===== src/rtl/mem_bus_pkg.sv =====
// Shared definitions for the main-memory bus arbiter: state encoding,
// requester indices, default widths and the round-robin index helper.
package mem_bus_pkg;

  typedef enum logic [1:0] {
    IDLE  = 2'd0,
    ADDR  = 2'd1,
    WACK  = 2'd2,
    RDATA = 2'd3
  } state_t;

  localparam int REQ_IMEM   = 0;
  localparam int REQ_DMEM_R = 1;
  localparam int REQ_DMEM_W = 2;
  localparam int REQ_SYS_R  = 3;

  localparam int NREQ_DEF  = 4;
  localparam int ADDRW_DEF = 32;
  localparam int DATAW_DEF = 32;
  localparam int LENW_DEF  = 2;

  // (base + off) modulo n, for base < n and off < n
  function automatic int rr_index(input int base, input int off, input int n);
    int s;
    s = base + off;
    return (s >= n) ? (s - n) : s;
  endfunction

endpackage


===== src/rtl/mem_bus_arbiter_rr_picker.sv =====
// Combinational winner selection. Round-robin from ptr by default;
// MEM_ARB_FIXED_PRIO_EN selects lowest-index fixed priority instead.
module rr_picker
  import mem_bus_pkg::*;
#(
  parameter int NREQ = NREQ_DEF,
  parameter int PTRW = (NREQ > 1) ? $clog2(NREQ) : 1
) (
  input  logic [NREQ-1:0] valid,
  input  logic [PTRW-1:0] ptr,
  output logic            any,
  output logic [PTRW-1:0] winner
);

`ifdef MEM_ARB_FIXED_PRIO_EN
  logic unused_ptr;
  assign unused_ptr = ^ptr;

  always_comb begin
    any    = 1'b0;
    winner = '0;
    for (int i = NREQ - 1; i >= 0; i--) begin
      if (valid[i]) begin
        any    = 1'b1;
        winner = PTRW'(i);
      end
    end
  end
`else
  // Scan backwards so the last overwrite is the first hit from ptr onward
  always_comb begin
    any    = 1'b0;
    winner = '0;
    for (int i = NREQ - 1; i >= 0; i--) begin
      if (valid[rr_index(int'(ptr), i, NREQ)]) begin
        any    = 1'b1;
        winner = PTRW'(rr_index(int'(ptr), i, NREQ));
      end
    end
  end
`endif

endmodule


===== src/rtl/mem_bus_arbiter.sv =====
// Round-robin arbiter sharing the main-memory bus among NREQ requesters;
// define MEM_ARB_FIXED_PRIO_EN for fixed lowest-index-wins priority.
module mem_bus_arbiter
  import mem_bus_pkg::*;
#(
  parameter int NREQ  = NREQ_DEF,
  parameter int ADDRW = ADDRW_DEF,
  parameter int DATAW = DATAW_DEF,
  parameter int LENW  = LENW_DEF
) (
  input  logic               clk,
  input  logic               reset,
  input  logic [NREQ-1:0]       req_valid,
  output logic [NREQ-1:0]       req_ready,
  input  logic [NREQ*ADDRW-1:0] req_addr,
  input  logic [NREQ-1:0]       req_wr_en,
  input  logic [NREQ*DATAW-1:0] req_wr_data,
  input  logic [NREQ*LENW-1:0]  req_len,
  output logic [NREQ-1:0]       rsp_valid,
  input  logic [NREQ-1:0]       rsp_ready,
  output logic [DATAW-1:0]      rsp_data,
  output logic               mem_req,
  input  logic               mem_gnt,
  output logic [ADDRW-1:0]   mem_addr,
  output logic               mem_rd_wr,
  output logic [LENW-1:0]    mem_len,
  output logic [DATAW-1:0]   mem_wdata,
  input  logic               mem_wack,
  input  logic [DATAW-1:0]   mem_rdata,
  input  logic               mem_rdata_valid,
  output logic               mem_rdata_ready
);

  localparam int PTRW = (NREQ > 1) ? $clog2(NREQ) : 1;
  localparam int CNTW = LENW + 1;

  state_t           state_reg, state_next;
  logic [ADDRW-1:0] addr_reg;
  logic             rd_wr_reg;
  logic [DATAW-1:0] wdata_reg;
  logic [LENW-1:0]  len_reg;
  logic [PTRW-1:0]  owner_reg;
  logic [CNTW-1:0]  beat_cnt_reg;
  logic             hold_full_reg;
  logic [DATAW-1:0] hold_data_reg;

  logic [PTRW-1:0]  pick_idx, pick_ptr;
  logic             pick_any, accept, load, drain, last_done;

  logic [ADDRW-1:0] addr_arr  [NREQ];
  logic [DATAW-1:0] wdata_arr [NREQ];
  logic [LENW-1:0]  len_arr   [NREQ];

  for (genvar gi = 0; gi < NREQ; gi++) begin : g_req
    assign addr_arr[gi]  = req_addr[gi*ADDRW +: ADDRW];
    assign wdata_arr[gi] = req_wr_data[gi*DATAW +: DATAW];
    assign len_arr[gi]   = req_len[gi*LENW +: LENW];
    assign req_ready[gi] = accept && (pick_idx == PTRW'(gi));
    assign rsp_valid[gi] = hold_full_reg && (owner_reg == PTRW'(gi));
  end

  rr_picker #(.NREQ(NREQ), .PTRW(PTRW)) u_picker (
    .valid  (req_valid),
    .ptr    (pick_ptr),
    .any    (pick_any),
    .winner (pick_idx)
  );

`ifdef MEM_ARB_FIXED_PRIO_EN
  assign pick_ptr = '0;
`else
  logic [PTRW-1:0] rr_ptr_reg;
  assign pick_ptr = rr_ptr_reg;

  always_ff @(posedge clk or posedge reset) begin
    if (reset)       rr_ptr_reg <= '0;
    else if (accept) rr_ptr_reg <= PTRW'(rr_index(int'(pick_idx), 1, NREQ));
  end
`endif

  assign accept    = (state_reg == IDLE) && pick_any;
  assign drain     = hold_full_reg && rsp_ready[owner_reg];
  assign load      = mem_rdata_valid && mem_rdata_ready;
  assign last_done = (beat_cnt_reg == (CNTW'(len_reg) + CNTW'(1)));

  assign mem_req   = (state_reg == ADDR);
  assign mem_addr  = addr_reg;
  assign mem_rd_wr = rd_wr_reg;
  assign mem_len   = len_reg;
  assign mem_wdata = wdata_reg;
  assign rsp_data  = hold_data_reg;

  always_comb begin
    state_next      = state_reg;
    mem_rdata_ready = 1'b0;
    case (state_reg)
      IDLE:  if (pick_any) state_next = ADDR;
      ADDR:  if (mem_gnt) state_next = rd_wr_reg ? RDATA : WACK;
      WACK:  if (mem_wack) state_next = IDLE;
      RDATA: begin
        // Once every beat has arrived, stop taking data and just drain
        mem_rdata_ready = !last_done && (!hold_full_reg || rsp_ready[owner_reg]);
        if (last_done && drain) state_next = IDLE;
      end
      default: state_next = IDLE;
    endcase
  end

  always_ff @(posedge clk or posedge reset) begin
    if (reset) begin
      state_reg     <= IDLE;
      addr_reg      <= '0;
      rd_wr_reg     <= 1'b0;
      wdata_reg     <= '0;
      len_reg       <= '0;
      owner_reg     <= '0;
      beat_cnt_reg  <= '0;
      hold_full_reg <= 1'b0;
      hold_data_reg <= '0;
    end else begin
      state_reg <= state_next;
      if (accept) begin
        addr_reg  <= addr_arr[pick_idx];
        rd_wr_reg <= !req_wr_en[pick_idx];
        wdata_reg <= wdata_arr[pick_idx];
        len_reg   <= len_arr[pick_idx];
        owner_reg <= pick_idx;
      end
      if (state_reg == ADDR && mem_gnt) begin
        beat_cnt_reg  <= '0;
        hold_full_reg <= 1'b0;
      end else if (state_reg == RDATA) begin
        if (load) begin
          hold_data_reg <= mem_rdata;
          beat_cnt_reg  <= beat_cnt_reg + CNTW'(1);
        end
        hold_full_reg <= load || (hold_full_reg && !drain);
      end
    end
  end

endmodule


===== config.mk =====
export PLATFORM = ihp-sg13g2
export DESIGN_NAME = mem_bus_arbiter
export DESIGN_NICKNAME = d
export VERILOG_FILES = /design/src/rtl/mem_bus_pkg.sv /design/src/rtl/mem_bus_arbiter_rr_picker.sv /design/src/rtl/mem_bus_arbiter.sv
export SDC_FILE = /design/constraint.sdc
export NUM_CORES = 1
export LEC_CHECK = 0
export ABC_AREA = 1
export BUFFER_PORTS_ARGS = -buffer_cell sg13g2_buf_2
export CAP_MARGIN = 25
export CELL_PAD_IN_SITES_DETAIL_PLACEMENT = 1
export CELL_PAD_IN_SITES_GLOBAL_PLACEMENT = 2
export CORE_MARGIN = 17
export CORE_UTILIZATION = 27
export CTS_BUF_LIST = sg13g2_buf_4 sg13g2_buf_8 sg13g2_buf_16
export CTS_CLUSTER_DIAMETER = 50
export DETAILED_ROUTE_END_ITERATION = 16
export PLACE_DENSITY_LB_ADDON = 0.1
export SLEW_MARGIN = 20
export SYNTH_ARGS = -nofsm -noshare
export SYNTH_HDL_FRONTEND = slang
export SYNTH_SLANG_ARGS = --single-unit

===== constraint.sdc =====
create_clock -name clk -period 3.7 [get_ports clk]
set_clock_uncertainty 0.2 [all_clocks]
set_input_delay 1.11 -clock clk [delete_from_list [all_inputs] [get_ports clk]]
set_output_delay 1.11 -clock clk [all_outputs]
set_load 0.01 [all_outputs]

==> impl_summary.txt <==
----------------------------------------------------
[Outcome]
  Outcome ... complete, but fails checks
  Violated checks ... max-fanout violations

[Layout]
  Commonest non-fill, non-tap cell in the layout ... sg13g2_buf_2
  # diodes ... 0
  Most frequent cells in the layout ... sg13g2_buf_2, sg13g2_nand3_1, sg13g2_buf_1
  Synth-to-layout area growth ... 36.7%
  Total number of nets in the final design ... 1671
  Fraction of layout cells with a size suffix above 1 ... 0.344

[Timing]
  Final hold violation count ... 0
  Part of the cycle the worst path needs ... 0.910
  Setup repair after global routing missed its margin ... no
  Number of setup violations in the final report ... 0
  Shortest clock period the worst path allows after layout ... 3.37 ns
  Slew Limit Fails ... 0
  Pins over their fanout limit ... 1
  Post-route setup TNS ... 0 ns
  Worst-margin pin slew ... 0.465 ns
  Slew Limit Headroom ... 0.815
  Max Fclk ... 297 MHz

[Setup path]
  Endpoint of the most critical setup path ... req_ready[1]
  Launch instance of the worst register-to-register path ... pick_ptr[0]$_DFFE_PP0P_
  Critical-path maximum fanout ... 6
  Capturing element type of the critical path ... primary output
  Arrival time of the worst setup path ... 2.06 ns
  Crit Path Category ... in2out
  Reg2reg setup slack ... 0.96 ns
  Endpoint of the worst register-to-register path ... mem_wdata[25]$_DFFE_PP0P_
  Worst setup SP type ... input pin
  Required time reported for the critical path endpoint ... 2.39 ns
  Timing startpoint of the critical path ... req_valid[2]
  Register-to-Register Path Depth ... 19

[Routing]
  Metal4 Wirelength ... 584 um
  Length of the first detailed-routing pass in iterations ... 4
  DRT Wirelength ... 44800 um
  Residual antenna-violating net count after detailed routing ... 0
  Detailed-route DRC error count ... 0
  Starting DRC count in detailed routing ... 296
  Average wire length per cell after detail routing ... 32.9 um
  Via count ... 7603
  Metal3 routed WL ... 21100 um
  Avg Vias per Cell ... 5.59
  DRT Metal2 WL ... 23000 um

[Clocking]
  Clock-pin transition on the worst setup and hold timing paths ... 0.03 ns
  Count of hold buffers inserted by post-cts repair ... 0
  Maximum level of the CTS H-tree ... 4
  Worst-Skew Late Latency ... 0.30 ns
  TritonCTS sink count ... 109
  Clock root cell ... sg13g2_buf_8
  Number of resized instances in the post-cts repair step ... 0
  Buffer count from post-CTS setup fixing ... 0
  CTS buffer count ... 17
  CTS tree ... done
  Max Buffers Root-to-Sink ... 2

[Global routing]
  Pin count of the biggest net entering global routing ... 17
  Wire length of the first global-routing pass ... 64100 um
  Number of global-route vias before repair ... 8567
  GRT Total Usage ... 0.0923
  Number of antenna violations at the first check in global routing ... 0
  Overall overflow remaining after global route ... 0

[Placement]
  IO buf count ... 421
  DP HPWL ... 38200 um
  Final RePlAce weighted congestion ... 0.620

[Logic synthesis]
  Post-synthesis cell area ... 12500 um2
  Post-synthesis area per instance ... 14.3 um2
  Flip-flop and latch count after synthesis ... 109
  Net count after synthesis ... 1186
  Sequential share of the synthesized area ... 0.427
  Cells after synthesis ... 873
  Number of distinct library cell variants in the gate-level netlist after synthesis ... 29
  Total of warnings raised by yosys ... 1

[Floorplan]
  Starting density of the core ... 0.275
  DIE HEIGHT ... 249 um
  Die W ... 249 um
  Tap Cells ... 0
  Core area ... 45400 um2
  I/O pin count ... 422
  Row count ... 56
  DIE AREA ... 62100 um2

[Min path]
  Worst min-delay path category ... reg2reg

[Job]
  Max-capacitance violation count ... 0

----------------------------------------------------
through the flow:
| stage | hold WS (ns) | util | area, um2 | cells | setup slack [ns] |
|---|---|---|---|---|---|
| after floorplan | 0.0983 | - | 12500 | 873 | 0.310 |
| after global placement | 0.0992 | 0.360 | 16300 | 1339 | 0.346 |
| after detailed placement | 0.100 | 0.360 | 16300 | 1339 | 0.266 |
| after CTS | 0.112 | 0.376 | 17100 | 1359 | 0.315 |
| after global routing | 0.127 | 0.376 | 17100 | 1359 | 0.185 |
| final | 0.107 | 0.376 | 17100 | 1359 | 0.335 |
cell families (layout without fill, tap and decap cells):
| logic type | Yosys count | in the layout | share of synthesized area |
|---|---|---|---|
| buffers and inverters | 91 | 577 | 0.0770 |
| flip-flops | 109 | 109 | 0.427 |
| XOR/XNOR | 4 | 4 | 0.00464 |
| AND/OR/NAND/NOR | 559 | 559 | 0.388 |
| AO/OA/AOI/OAI | 78 | 78 | 0.0572 |
| multiplexers | 32 | 32 | 0.0464 |
Yosys cell counts, drive strengths merged:
library cell | n | area (um2)
and3 | 2 | 25.4
nor2 | 99 | 744
nor2b | 98 | 922
nand4 | 29 | 316
xnor2 | 3 | 43.5
nand2b | 30 | 272
or2 | 1 | 9.07
nand3b | 1 | 12.7
xor2 | 1 | 14.5
buf | 69 | 831
a22oi | 1 | 10.8
a21oi | 70 | 640
and2 | 2 | 18.1
mux2 | 32 | 581
dfrbpq | 109 | 5340
nand3 | 175 | 1590
nor3 | 15 | 136
inv | 22 | 132
o21ai | 7 | 63.5
nand2 | 107 | 806
worst max-delay path, stage by stage:
cell and delay, ns:
sg13g2_buf_2 0.06, sg13g2_inv_1 0.03, sg13g2_nand2_1 0.04, sg13g2_nand2_2 0.09
sg13g2_and2_1 0.10, sg13g2_nand2_1 0.05, sg13g2_nand2_1 0.09, sg13g2_inv_1 0.13
sg13g2_nand2_1 0.12, sg13g2_nor2_1 0.11, sg13g2_buf_2 0.12
area by class of cell:
type | instances | area (um2)
Fill cell | 3403 | 28300
Multi-Input combinational cell | 673 | 6200
Sequential cell | 109 | 5340
Timing Repair Buffer | 535 | 4660
Clock buffer | 17 | 749
Inverter | 22 | 132
Clock inverter | 3 | 16.3
layer usage:
layer	up-vias	GRT usage	share of wire
Metal2	3538	0.217	0.51
Metal3	77	0.158	0.47
Metal5	-	0	0
Metal1	3988	-	-
Metal4	0	0	0.013
worst min path at each step:
| stage | slack [ns] | cells after the start | to | from |
|---|---|---|---|---|
| after floorplan | 0.1 | 2 | hold_full_reg$_DFFE_PP0P_ | hold_full_reg$_DFFE_PP0P_ |
| after global placement | 0.1 | 2 | mem_wdata[24]$_DFFE_PP0P_ | mem_wdata[24]$_DFFE_PP0P_ |
| after detailed placement | 0.10 | 2 | mem_addr[24]$_DFFE_PP0P_ | mem_addr[24]$_DFFE_PP0P_ |
| after CTS | 0.11 | 2 | mem_wdata[21]$_DFFE_PP0P_ | mem_wdata[21]$_DFFE_PP0P_ |
| after global routing | 0.13 | 2 | mem_wdata[21]$_DFFE_PP0P_ | mem_wdata[21]$_DFFE_PP0P_ |
| final | 0.11 | 2 | mem_wdata[8]$_DFFE_PP0P_ | mem_wdata[8]$_DFFE_PP0P_ |
Power is not shown: default switching activity piles up to over one toggle a cycle in this logic, so the estimate is an artifact.
